File: config.mk
export PLATFORM = ihp-sg13g2
export DESIGN_NAME = apb_master
export DESIGN_NICKNAME = d
export VERILOG_FILES = /design/src/rtl/apb_master.sv
export SDC_FILE = /design/constraint.sdc
export NUM_CORES = 1
export LEC_CHECK = 0
export BUFFER_PORTS_ARGS = -buffer_cell sg13g2_buf_2
export CORE_AREA = 22 22 166 169
export CTS_CLUSTER_DIAMETER = 80
export DETAILED_ROUTE_END_ITERATION = 8
export DIE_AREA = 0 0 188 191
export MAX_ROUTING_LAYER = Metal4
export PLACE_DENSITY_LB_ADDON = 0.05
export SLEW_MARGIN = 20
export SYNTH_ARGS = -nofsm -noshare
export SYNTH_HDL_FRONTEND = slang
export SYNTH_SLANG_ARGS = --single-unit
File: constraint.sdc
create_clock -name clk -period 0.9 [get_ports clk]
set_clock_uncertainty 0.1 [all_clocks]
set_input_delay 0.18 -clock clk [delete_from_list [all_inputs] [get_ports clk]]
set_output_delay 0.18 -clock clk [all_outputs]
set_load 0.01 [all_outputs]
File: src/rtl/apb_master.sv
// apb_master: single-outstanding APB requester bridging a valid/ready command port onto APB
// Ports:
//   clk, resetn                     clock and asynchronous active-low reset
//   cmd_valid/cmd_ready             command handshake; cmd_write, cmd_addr, cmd_wdata describe it
//   rsp_valid                       one-cycle completion pulse
//   rsp_rdata/rsp_err/rsp_timeout   result of the last transfer, held until the next pulse
//   psel, penable, pwrite, addr, pwdata, pready, pslverr, prdata   APB requester side
// Define APB_MASTER_TIMEOUT_EN to abort an ACCESS phase after TIMEOUT_CYCLES wait states.
module apb_master #(
  parameter int TIMEOUT_CYCLES = 16
) (
  input  logic        clk,
  input  logic        resetn,
  input  logic        cmd_valid,
  output logic        cmd_ready,
  input  logic        cmd_write,
  input  logic [4:0]  cmd_addr,
  input  logic [31:0] cmd_wdata,
  output logic        rsp_valid,
  output logic [31:0] rsp_rdata,
  output logic        rsp_err,
  output logic        rsp_timeout,
  output logic        psel,
  output logic        penable,
  output logic        pwrite,
  output logic [4:0]  addr,
  output logic [31:0] pwdata,
  input  logic        pready,
  input  logic        pslverr,
  input  logic [31:0] prdata
);
  typedef enum logic [1:0] {IDLE, SETUP, ACCESS} state_e;
  state_e      state_q;
  logic        psel_q;
  logic        penable_q;
  logic        pwrite_q;
  logic        rsp_valid_q;
  logic        rsp_err_q;
  logic [4:0]  addr_q;
  logic [31:0] pwdata_q;
  logic [31:0] rsp_rdata_q;
  if (TIMEOUT_CYCLES < 1) begin : g_bad_timeout
    $error("apb_master: TIMEOUT_CYCLES must be at least 1");
  end
`ifdef APB_MASTER_TIMEOUT_EN
  localparam int WW = $clog2(TIMEOUT_CYCLES + 1);
  logic [WW-1:0] wait_q;
  logic [WW-1:0] wait_d;
  logic          rsp_timeout_q;
  assign wait_d      = wait_q + 1'b1;
  assign rsp_timeout = rsp_timeout_q;
`else
  assign rsp_timeout = 1'b0;
`endif
  assign cmd_ready = state_q == IDLE;
  assign psel      = psel_q;
  assign penable   = penable_q;
  assign pwrite    = pwrite_q;
  assign addr      = addr_q;
  assign pwdata    = pwdata_q;
  assign rsp_valid = rsp_valid_q;
  assign rsp_rdata = rsp_rdata_q;
  assign rsp_err   = rsp_err_q;
  always_ff @(posedge clk or negedge resetn) begin
    if (!resetn) begin
      state_q     <= IDLE;
      psel_q      <= 1'b0;
      penable_q   <= 1'b0;
      pwrite_q    <= 1'b0;
      addr_q      <= '0;
      pwdata_q    <= '0;
      rsp_valid_q <= 1'b0;
      rsp_rdata_q <= '0;
      rsp_err_q   <= 1'b0;
`ifdef APB_MASTER_TIMEOUT_EN
      wait_q        <= '0;
      rsp_timeout_q <= 1'b0;
`endif
    end else begin
      rsp_valid_q <= 1'b0;
      case (state_q)
        IDLE: if (cmd_valid) begin
          state_q  <= SETUP;
          psel_q   <= 1'b1;
          pwrite_q <= cmd_write;
          addr_q   <= cmd_addr;
          // reads keep the previous write data on the bus
          if (cmd_write) pwdata_q <= cmd_wdata;
        end
        SETUP: begin
          state_q   <= ACCESS;
          penable_q <= 1'b1;
`ifdef APB_MASTER_TIMEOUT_EN
          wait_q    <= '0;
`endif
        end
        ACCESS: if (pready) begin
          // a ready slave wins over a watchdog expiring on the same edge
          state_q     <= IDLE;
          psel_q      <= 1'b0;
          penable_q   <= 1'b0;
          rsp_valid_q <= 1'b1;
          rsp_err_q   <= pslverr;
          rsp_rdata_q <= pwrite_q ? '0 : prdata;
`ifdef APB_MASTER_TIMEOUT_EN
          rsp_timeout_q <= 1'b0;
`endif
        end
`ifdef APB_MASTER_TIMEOUT_EN
        else if (wait_d == WW'(TIMEOUT_CYCLES)) begin
          state_q       <= IDLE;
          psel_q        <= 1'b0;
          penable_q     <= 1'b0;
          rsp_valid_q   <= 1'b1;
          rsp_err_q     <= 1'b1;
          rsp_rdata_q   <= '0;
          rsp_timeout_q <= 1'b1;
        end else begin
          wait_q <= wait_d;
        end
`endif
        default: state_q <= IDLE;
      endcase
    end
  end
endmodule

* After elaboration in Yosys (flattened, before gate mapping) *
Cells that the tools add are included.

word-level totals
  flip-flop bits (word level) = 76
  bits of input ports = 75
  output and inout bits = 76
  word-level logic and storage cells = 32

cells by class
  equality and inequality tests = 4
  muxes and demuxes = 10
  reductions and logical operators = 9

operator list
  kind                                                  number
  2-to-1 mux 32 bit                                     1
  AND reduction 2 bit                                   4
  one-hot mux 2 bit (3 select lines)                    1
  AND reduction 3 bit                                   2
  2-to-1 mux 1 bit                                      4
  2-to-1 mux 2 bit                                      2
  != test 2 bit (second input constant)                 2
  one-hot mux 1 bit (2 select lines)                    2
  nonzero test 2 bit                                    2
  equality test 2 x 1 -> 1 bit (second input constant)  1
  equality test 2 bit (second input constant)           1
  zero test 2 bit                                       1

* Logic depth before layout (Yosys ltp) *
Gate-level depths: netlist of the first run.

  depth in word-level cells = 3
  mapped depth = 6
  mapped depth without buffers = 3

* Least setup slack after synthesis of the first run *
Ideal clock, no wire load.

  path type = register -> register
  from = reg state_q[1]
  to = reg pwdata_q[0], in the netlist pwdata[0]
  library setup time = 0.122 ns
  data arrival time = 0.787 ns
  data required time = 0.678 ns
  path slack = -0.109 ns
  cell stages (with the launch flop) = 6
  path buffers = 2
  period minus slack after synthesis = 1.009 ns
  cells stage by stage = dfrbpq_1 nor2_2 and3_1 buf_8 buf_16 mux2_1

between the ends
  word-level cells in the longest chain between the ends = 2

RTL lines
  what                           RTL line  source
  start, declared                33        state_e state_q;
  start signal, assigned         66        state_q <= IDLE;
  start signal, assigned         83        state_q <= SETUP;
  start signal, assigned         91        state_q <= ACCESS;
  zero test 2 bit                -
  via cmd_ready                  15        output logic cmd_ready,
  AND reduction 3 bit (no line)  -
  end signal, assigned           88        if (cmd_write) pwdata_q <= cmd_wdata;
  end, declared                  40        logic [31:0] pwdata_q;

The timed path passes the listed nets, and every way through them passes these cells.
A chain may end at the register's enable or synchronous reset.

* Worst setup path in the final report of the first run *
  from = reg state_q[1]
  to = out cmd_ready

between the ends
  word-level cells in the longest chain between the ends = 1

RTL lines
  what             RTL line  source
  zero test 2 bit  55        assign cmd_ready = state_q == IDLE;
  end, declared    15

No other way between the ends.

==> run metrics, run 1 <==
via/cell ratio=4.741; critical path, cell by cell=nor2_2 -> buf_2 -> buf_8; Worst Hold Class=in2async; worst-path maximum fanout=2; Post-Syn Area=about 5700 um^2; max incr delay on CP=190 ps; initial antenna violation count=0; top post-synthesis cells by area=dfrbpq_1 66%, mux2_1 11%, o21ai_1 5.5%, nand2b_1 5.3%, nand2_1 4.4%; Total GRT Usage=0.07561; global-route wire length before repair=21.18 mm; Psw=3.489 mW; area fraction of the dominant cell type after synthesis=0.6583; NumNets Final=599; Final Cycle Share=1.088; CP max-delay cell=dfrbpq_2; Syn Area/Cell=23.18 um^2; drt initial violations=62; Num CTS Buffers=17; status=finished, violations left; Worst setup SP type=flop; CP Capture Type=output pin; Period minus WS final=979.1 ps; crit-path leading delay family=flip-flops; Clock Power Share=0.248; CTS H-Tree Depth=4; Mapped Cells=244; clk slew on worst S/H paths=around 30 ps; Max Buffers Root-to-Sink=2; setup violators final=73; max-fanout violation count=1; n_taps=0; Netlist cell types=20; Synth Register Bits=76; Worst Path Buf+Inv=2; root buffer cell=buf_8; Hold Fails Final Rpt=0; max frequency=1.021 GHz; Syn Nets=319; I/O pin count=151; commonest non-fill, non-tap cell in the layout=buf_2; peak supply drop=~32 mV; Post-DRT Antenna Nets=0; wire length per cell=26.86 um; drt drc=0; die extent in x=between 150 and 200 um; Flop pwr share=0.462; Core Util, Final=0.4890; Gate power share=0.291; IO Port Bufs=about 150; drt pass-1 iters=3; final HPWL from detailed placement=11.03 mm; Ys Warns=1; setup ws final=-79.06 ps; critical path type=reg2out; row count=38; WL final=14.42 mm; Worst EP required=620 ps; share of cells above drive strength 1=0.4358; clk sinks=76; Worst-Margin Slew=167.2 ps; Max Slew Vio Count=0; pwr dens=1594 nW/um^2; P_leak=just under 800 nW; switch share=0.2172; core area=approximately 21,000 um^2; area leader, netlist=dfrbpq_1; Slew HR=0.9333; Worst-Skew Late Latency=290 ps; gr ovfl total=0; CTS tree=built; Layout area overhead=78.25%; failing checks=fanout limit, setup timing; Internal=12.57 mW; vias=2,546; vias in the first global route=about 2,900; sequential area share after synthesis=0.6583; Post-Place Worst Slack=-149.1 ps; RSZ-0062 raised after global routing=yes; GPL Wtd Cong=0.7022; Fill cells=1,162; height of the chip=191 um; commonest cells after routing, fill and taps aside=151 x buf_2, 70 x dlygate4sd3_1, 62 x dfrbpq_1; largest net degree at the start of global routing=17; Initial Util=0.2743; number of max-cap violations=0; diode count=0; die area=35,910 um^2; Data arrival, critical path=700 ps
sequential cells by signal (all words and copies together), names as in the netlist:
| name | cells |
|---|---|
| rsp_rdata | 32 |
| penable | 1 |
| rsp_err | 1 |
| psel | 1 |
| pwdata | 32 |
| pwrite | 1 |
| rsp_valid | 1 |
| state_q | 2 |
| addr | 5 |
cell families after synthesis:
kind of cell,share of synthesized area
DFF,0.6583
other,0.001283
muxes,0.1229
buffers and inverters,0.05005
AOI/OAI and AO/OA,0.06031
and+or+nand+nor,0.1072
through the flow:
step | total power, mW | setup TNS [ps] | cell area, um^2 | hold slack (ps) | cells
6_report | 16.06 | -2885 | 10080 | 53.77 | 537
5_1_grt | 16.86 | -6437 | 10080 | 46.12 | 537
3_5_place_dp | 11.23 | -5653 | 7376 | 175.2 | 427
3_3_place_gp | 11.22 | -4829 | 7376 | 171.0 | 427
2_1_floorplan | 9.182 | -2166 | 5657 | 177.0 | 244
4_1_cts | 16.08 | -3508 | 9894 | 39.85 | 533
metal layers:
layer / vias up / wire length (um) / track usage
Metal5: - / 0 / -
Metal4: 0 / 3 / 0
Metal3: 2 / 6368 / 0.08892
Metal2: 1089 / 8050 / 0.1336
Metal1: 1455 / - / -
final timing paths:
| kind | start | end | slack, ps | depth (start not counted) |
|---|---|---|---|---|
| setup / recovery | state_q[1] | cmd_ready | -80 | 3 |
| hold / removal | resetn | pwdata[16] | 50 | 1 |
| setup reg to reg | state_q[1] | pwdata[18] | -80 | 5 |
| hold reg to reg | rsp_rdata[23] | rsp_rdata[23] | 180 | 2 |
| max in group asynchronous | resetn | pwdata[22] | 410 | 3 |
| min in group clk | pready | state_q[1] | 80 | 4 |
power by group through the flow:
| stage | Combinational [mW] | Clock (mW) | Sequential (mW) |
|---|---|---|---|
| floorplan | 1.56 | 0 | 7.63 |
| global placement | 3.85 | 0 | 7.38 |
| detailed placement | 3.86 | 0 | 7.37 |
| CTS | 4.61 | 4.09 | 7.38 |
| global route | 5.10 | 4.21 | 7.55 |
| finish | 4.67 | 3.98 | 7.41 |
worst register-to-register path: stages, from the launching register on:
cell	delay, ps
dfrbpq_2	190
nor2_2	60
and3_1	140
buf_8	120
buf_8	80
mux2_2	160
repair_timing:
item	CTS	global route
gates resized for setup	42	27
pin swaps	35	1
hold buffers	70	0
setup buffers	5	4
setup endpoints to repair	66	88
hold endpoints to repair	70	0
final cells by class:
class                      count  area, um^2  share of cell area
sequential                    76        3749              0.3719
clock buffer                  28       829.2             0.08225
timing repair buffer         277        3778              0.3747
clock inverter                 4       21.77            0.002160
tie                            1       7.258           0.0007199
multi-input combinational    147        1667              0.1654
inverter                       4       29.03            0.002880
synth_stat cells:
| library cell | instances |
|---|---|
| dfrbpq_1 | 76 |
| mux2_1 | 35 |
| nand2_1 | 34 |
| o21ai_1 | 34 |
| nand2b_1 | 33 |
| buf_1 | 7 |
| buf_2 | 4 |
| inv_1 | 4 |
| buf_16 | 3 |
| mux2_2 | 3 |
| nand3b_1 | 2 |
| a21o_1 | 1 |
| a21oi_1 | 1 |
| a22oi_1 | 1 |
| and3_1 | 1 |
| buf_4 | 1 |
| buf_8 | 1 |
| nand2_2 | 1 |
| nor2_2 | 1 |
| tielo | 1 |
Power figures use the tool's default switching activity.
==> run 2, diff against run 1 <==
- CORE_AREA: 22 22 166 169 -> 22 22 138 141
- DIE_AREA: 0 0 188 191 -> 0 0 160 163
- SKIP_LAST_GASP: unset -> 1
==> run 2 against run 1 <==
  * The run still ends with fanout limit, setup timing unresolved
  * Via count increased by 9.5%
  * Largest power group unchanged
  * Maximum frequency decreased by 5.0%
  * Non-clock buffer count increased by 53
  * Highest routed layer unchanged
  * Clock power decreased by 44%
  * Largest cell class unchanged
  * Setup slack got worse by 52 ps
  * Worst hold slack got worse by 34 ps
  * Register-to-register slack got worse by 20 ps
==> run metrics, run 2 (synthesized netlist as in run 1, its figures left out) <==
GPL Wtd Cong=0.6929 (-1.3%); Max Buffers Root-to-Sink=2 (unchanged); die extent in x=160 um (-15%); setup tns final=-3622 ps (-737.6 ps); die area=26,080 um^2 (-27%); critical path, cell by cell=nor2_2 -> buf_2 -> buf_8; Core Util, Final=0.7526 (+0.2636); max-fanout violation count=1 (unchanged); Worst-Margin Slew=189.1 ps (+21.92 ps); Worst Hold Class=in2reg; Data arrival, critical path=750 ps (+50 ps); CP max-delay cell=dfrbpq_2; P_leak=332.6 nW (-57%); critical path type=reg2out; global-route wire length before repair=20.86 mm (-1.5%); clk slew on worst S/H paths=30 ps (about the same); max incr delay on CP=180 ps (about the same); Metal4 wire len=103 um (+3300%); IO Port Bufs=149 (unchanged); Layout area overhead=80.40%; wire length per cell=25.36 um (-5.6%); Worst-Skew Late Latency=330 ps (+40 ps); vias in the first global route=2,990 (+2.9%); clk sinks=76 (unchanged); initial antenna violation count=0 (unchanged); height of the chip=163 um (-15%); NumNets Final=652 (+8.8%); cell area after layout=10,200 um^2 (+1.2%); crit-path leading delay family=flip-flops; Total GRT Usage=0.1030 (+0.02743); commonest cells after routing, fill and taps aside=127 x buf_2, 71 x dlygate4sd3_1, 69 x buf_1; placed inst area=7356 um^2 (-0.27%); commonest non-fill, non-tap cell in the layout=buf_2; final non-filler cell total=579 (+7.8%); gr ovfl total=0 (unchanged); diode count=0 (unchanged); dpl cells=426 (-0.23%); peak supply drop=25.13 mV (-21%); highest metal used=Metal4; worst-path maximum fanout=2 (unchanged); Initial Util=0.4172 (+0.1429); failing checks=fanout limit, setup timing; Num CTS Buffers=17 (unchanged); Fill cells=547 (-53%); Worst setup SP type=flop; pwr dens=1535 nW/um^2 (-3.6%); Worst EP required=620 ps (about the same); Final Cycle Share=1.146 (+0.05784); Metal3 wire length=5.914 mm (-7.1%); max frequency=0.9698 GHz (-5.0%); WHS=20.11 ps (-33.67 ps); setup violators final=66 (-9.6%); WL final=14.68 mm (+1.8%); status=finished, violations left; CP Capture Type=output pin; setup ws final=-131.1 ps (-52.06 ps); drt pass-1 iters=4 (+1); Worst Path Buf+Inv=2 (unchanged); RSZ-0062 raised after global routing=yes; Period minus WS final=1031 ps (+52.06 ps); area of the multi-input gates=1649 um^2 (-1.1%); FF/Latch Area=3788 um^2 (+1.1%); via/cell ratio=4.813 (+1.5%); vias=2,787 (+9.5%); root buffer cell=buf_4; CTS tree=built; Metal2 WL=8.666 mm (+7.7%); drt drc=0 (unchanged); Hold Fails Final Rpt=0 (unchanged); largest net degree at the start of global routing=17 (unchanged); Post-DRT Antenna Nets=0 (unchanged); Max Slew Vio Count=0 (unchanged); final HPWL from detailed placement=10.13 mm (-8.1%); I/O pin count=151 (unchanged); n_taps=0 (unchanged); Slew HR=0.9246 (-0.008744); core area=13,560 um^2 (-34%); number of max-cap violations=0 (unchanged); row count=31 (-18%); share of cells above drive strength 1=0.4335 (-0.002248); CTS H-Tree Depth=4 (unchanged); drt initial violations=94 (+52%)
-- run 2: final timing paths --
kind | start | end | slack, ps | cells past startpoint
max in group asynchronous | resetn | rsp_rdata[7] | 480 | 3
max | state_q[1] | cmd_ready | -130 | 3
min in group asynchronous | resetn | pwdata[1] | 40 | 2
min reg2reg | rsp_rdata[21] | rsp_rdata[21] | 180 | 2
max reg2reg | state_q[1] | pwdata[20] | -100 | 5
min | pready | penable | 20 | 4
-- run 2: final cells by class --
class / instances / area share
flip-flops and latches: 76 / 0.3713
repair buffers: 330 / 0.4236
multi-input cells: 147 / 0.1617
inverters: 4 / 0.002134
clock buffers: 17 / 0.03841
clock inverters: 4 / 0.002134
tie cells: 1 / 0.0007114
-- run 2: per-layer routing --
metal,up-vias,global-route usage
Metal1,1539,-
Metal2,1238,0.1942
Metal3,10,0.1119
Metal4,0,0
Metal5,-,-
-- run 2: power breakdown --
| group | internal [mW] | total, mW | switching (mW) |
|---|---|---|---|
| Clock | 1.35 | 2.21 | 0.855 |
| Sequential | 6.95 | 7.58 | 0.631 |
| Combinational | 3.84 | 5.88 | 2.03 |
-- run 2: worst min-delay path, cell delays in order --
cell and delay [ps]:
buf_2 60, nand2b_1 70, nand2_1 50, a22oi_1 50
-- run 2: timing repair --
item                       CTS  global route
cloned                       0             0
setup endpoints to repair   96           146
hold endpoints to repair    71             0
pin swaps                    3            28
setup buffers               28            34
gates resized for setup     25            75
hold buffers                71             0
-- run 2: metrics by stage --
| stage | worst slack, ps | power (mW) |
|---|---|---|
| 6_report | -131.1 | 15.67 |
| 5_1_grt | -177.8 | 16.40 |
| 4_1_cts | -137.7 | 14.18 |
| 3_5_place_dp | -86.48 | 11.20 |
| 3_3_place_gp | -83.37 | 11.15 |
| 2_1_floorplan | -72.54 | 9.182 |
==> run 3, diff against run 2 <==
- CORE_AREA: 22 22 138 141 -> 22 22 128 131
- DIE_AREA: 0 0 160 163 -> 0 0 150 153
- clock period: 0.9 -> 1.2 ns (I/O delays scaled with it)
==> run 3 against run 2 <==
  * The run ends with fanout limit unresolved
  * Clock power decreased by 26%
  * Clock-buffer cell count did not move
  * Worst hold slack worse by 10 ps
  * Register-to-register slack better by 160 ps
  * Combinational power down 52%
  * Global-route usage up 1.0 points
  * Final cell count down 14%
  * Design area decreased by 16%
  * Sequential share of layout area up 6.4 points
  * Routed wire length shrank 7.4%
  * Via count shrank 8.8%
  * Utilization is 1.3 points higher
  * Highest routed layer unchanged
==> run metrics, run 3 (synthesized netlist as in run 1, its figures left out) <==
commonest cells after routing, fill and taps aside=157 x buf_2, 75 x dfrbpq_1, 64 x dlygate4sd3_1; WP depth=5 (+2); setup violators final=0 (-100%); WHS=9.968 ps (-10.14 ps); Post-DRT Antenna Nets=0 (unchanged); die area=22,950 um^2 (-12%); root buffer cell=buf_4; NumNets Final=571 (-12%); P_leak=247.2 nW (-26%); max-fanout violation count=1 (unchanged); clk slew on worst S/H paths=30 ps (about the same); crit-path leading delay family=simple AND/OR/NAND/NOR gates; number of max-cap violations=0 (unchanged); CP max-delay cell=dfrbpq_1; hold_sp=cmd_wdata[10]; clk sinks=76 (unchanged); placed inst area=7092 um^2 (-3.6%); initial antenna violation count=0 (unchanged); Total GRT Usage=0.1133 (+0.01023); grt Metal2 use=0.2120 (+0.01783); drt initial violations=129 (+37%); diode count=0 (unchanged); Max Slew Vio Count=0 (unchanged); critical path type=reg2reg; die extent in x=150 um (-6.3%); Post-Place Worst Slack=62.33 ps (+148.8 ps); Psw=2.290 mW (-35%); final HPWL from detailed placement=10.18 mm (+0.49%); largest net degree at the start of global routing=17 (unchanged); Hold Path Stages=2 (-2); via/cell ratio=5.106 (+6.1%); wire length per cell=27.30 um (+7.7%); GR peak layer=Metal2; R2R depth=5 (unchanged); height of the chip=153 um (-6.1%); CTS H-Tree Depth=4 (unchanged); vias in the first global route=2,789 (-6.7%); CTS tree=built; R2R Path End=pwdata[26]; IO Port Bufs=149 (unchanged); Period minus WS final=roughly 1100 ps; Metal3 GRT Util=0.1232 (+0.01132); status=finished, violations left; Worst R2R Start=state_q[1]; GPL Wtd Cong=0.7282 (+5.1%); worst-path maximum fanout=8 (+6); Worst Hold Class=in2reg; Data arrival, critical path=1240 ps (+490 ps); setup tns final=0 ps (+3622 ps); Worst EP required=1310 ps (+690 ps); Worst-Margin Slew=204.7 ps (+15.57 ps); switch share=0.2298 (+0.005306); Final Cycle Share=0.9461; share of cells above drive strength 1=0.3715 (-0.06202); Worst Setup SP=state_q[1]; GR Metal4 Demand/Resource=0.001793 (+0.001793); Clock Power Share=0.165 (+0.024); cell area after layout=8555 um^2 (-16%); max incr delay on CP=230 ps (+50 ps); Layout area overhead=51.27%; RSZ-0062 raised after global routing=no; Gate power share=0.281 (-0.094); CP Capture Type=flop; global-route wire length before repair=20.14 mm (-3.5%); Initial Util=0.5060 (+0.08879); Slew HR=0.9184 (-0.006208); Internal=7.675 mW (-37%); drt drc=0 (unchanged); critical path, cell by cell=nor2_2 -> and3_1 -> buf_8 -> buf_2 -> mux2_1; Num CTS Buffers=17 (unchanged); Core Util, Final=0.7654 (+0.01278); Worst Path Buf+Inv=2 (unchanged); Max Buffers Root-to-Sink=2 (unchanged); Flop pwr share=0.554 (+0.070); Worst setup SP type=flop; failing checks=fanout limit; Hold Fails Final Rpt=0 (unchanged); core area=11,180 um^2 (-18%); I/O pin count=151 (unchanged); Worst-Skew Late Latency=330 ps (about the same); max frequency=0.8808 GHz; n_taps=0 (unchanged); pwr dens=1165 nW/um^2 (-24%); vias=2,543 (-8.8%); Worst Setup EP=pwdata[26]; peak supply drop=8.022 mV (-68%); commonest non-fill, non-tap cell in the layout=buf_2; setup ws final=64.64 ps (+195.8 ps); FF-to-FF setup slack=60 ps (+160 ps); WL final=13.60 mm (-7.4%); row count=28 (-9.7%); gr ovfl total=0 (unchanged); drt pass-1 iters=4 (unchanged)
==> run 3: cell types whose count changed in the layout (fill, tap and decap cells not counted) <==
cell and delta:
buf_4 -6, dfrbpq_1 +35, buf_2 +30, buf_16 -4
dlygate4sd3_1 -7, buf_8 -48, and3_1 +1, buf_1 -46
and3_2 -1, dfrbpq_2 -35, nand2_1 +2, nand2_2 -2
==> run 3: routing by layer <==
metal,wire (um),vias to the layer above
Metal2,7717,1126
Metal5,0,-
Metal4,163,0
Metal1,-,1385
Metal3,5716,32
==> run 3: cell type report <==
| class | count | area, um^2 |
|---|---|---|
| clock buffers | 17 | 391.9 |
| clock inverters | 4 | 21.77 |
| fillers | 453 | 2622 |
| inverters | 4 | 21.77 |
| multi-input cells | 147 | 1642 |
| flip-flops and latches | 76 | 3725 |
| tie cells | 1 | 7.258 |
| repair buffers | 249 | 2745 |
==> run 3: worst min-delay path by stage <==
stage / slack [ps] / end
3_3_place_gp: 170 / rsp_rdata[6]
2_1_floorplan: 190 / rsp_rdata[0]
4_1_cts: 0.03 / addr[2]
3_5_place_dp: 170 / rsp_rdata[30]
6_report: 10 / pwdata[10]
5_1_grt: 4 / pwdata[10]
==> run 3: through the flow <==
step / std cells / total power [mW]
2_1_floorplan: 244 / 6.884
3_3_place_gp: 413 / 8.175
3_5_place_dp: 413 / 8.254
4_1_cts: 493 / 10.04
5_1_grt: 498 / 10.46
6_report: 498 / 9.966
==> run 3: power by group through the flow <==
| stage | sequential (mW) | combinational [mW] | clock, mW |
|---|---|---|---|
| 6_report | 5.52 | 2.80 | 1.64 |
| 5_1_grt | 5.62 | 3.07 | 1.76 |
| 4_1_cts | 5.54 | 2.83 | 1.67 |
| 3_5_place_dp | 5.56 | 2.70 | 0 |
| 3_3_place_gp | 5.53 | 2.65 | 0 |
| 2_1_floorplan | 5.72 | 1.17 | 0 |
==> run 3: repair_timing <==
action	in CTS	in global routing
hold endpoints to repair	59	5
resized for setup	2	0
hold buffers	59	5
setup endpoints to repair	1	0
setup buffers	0	0
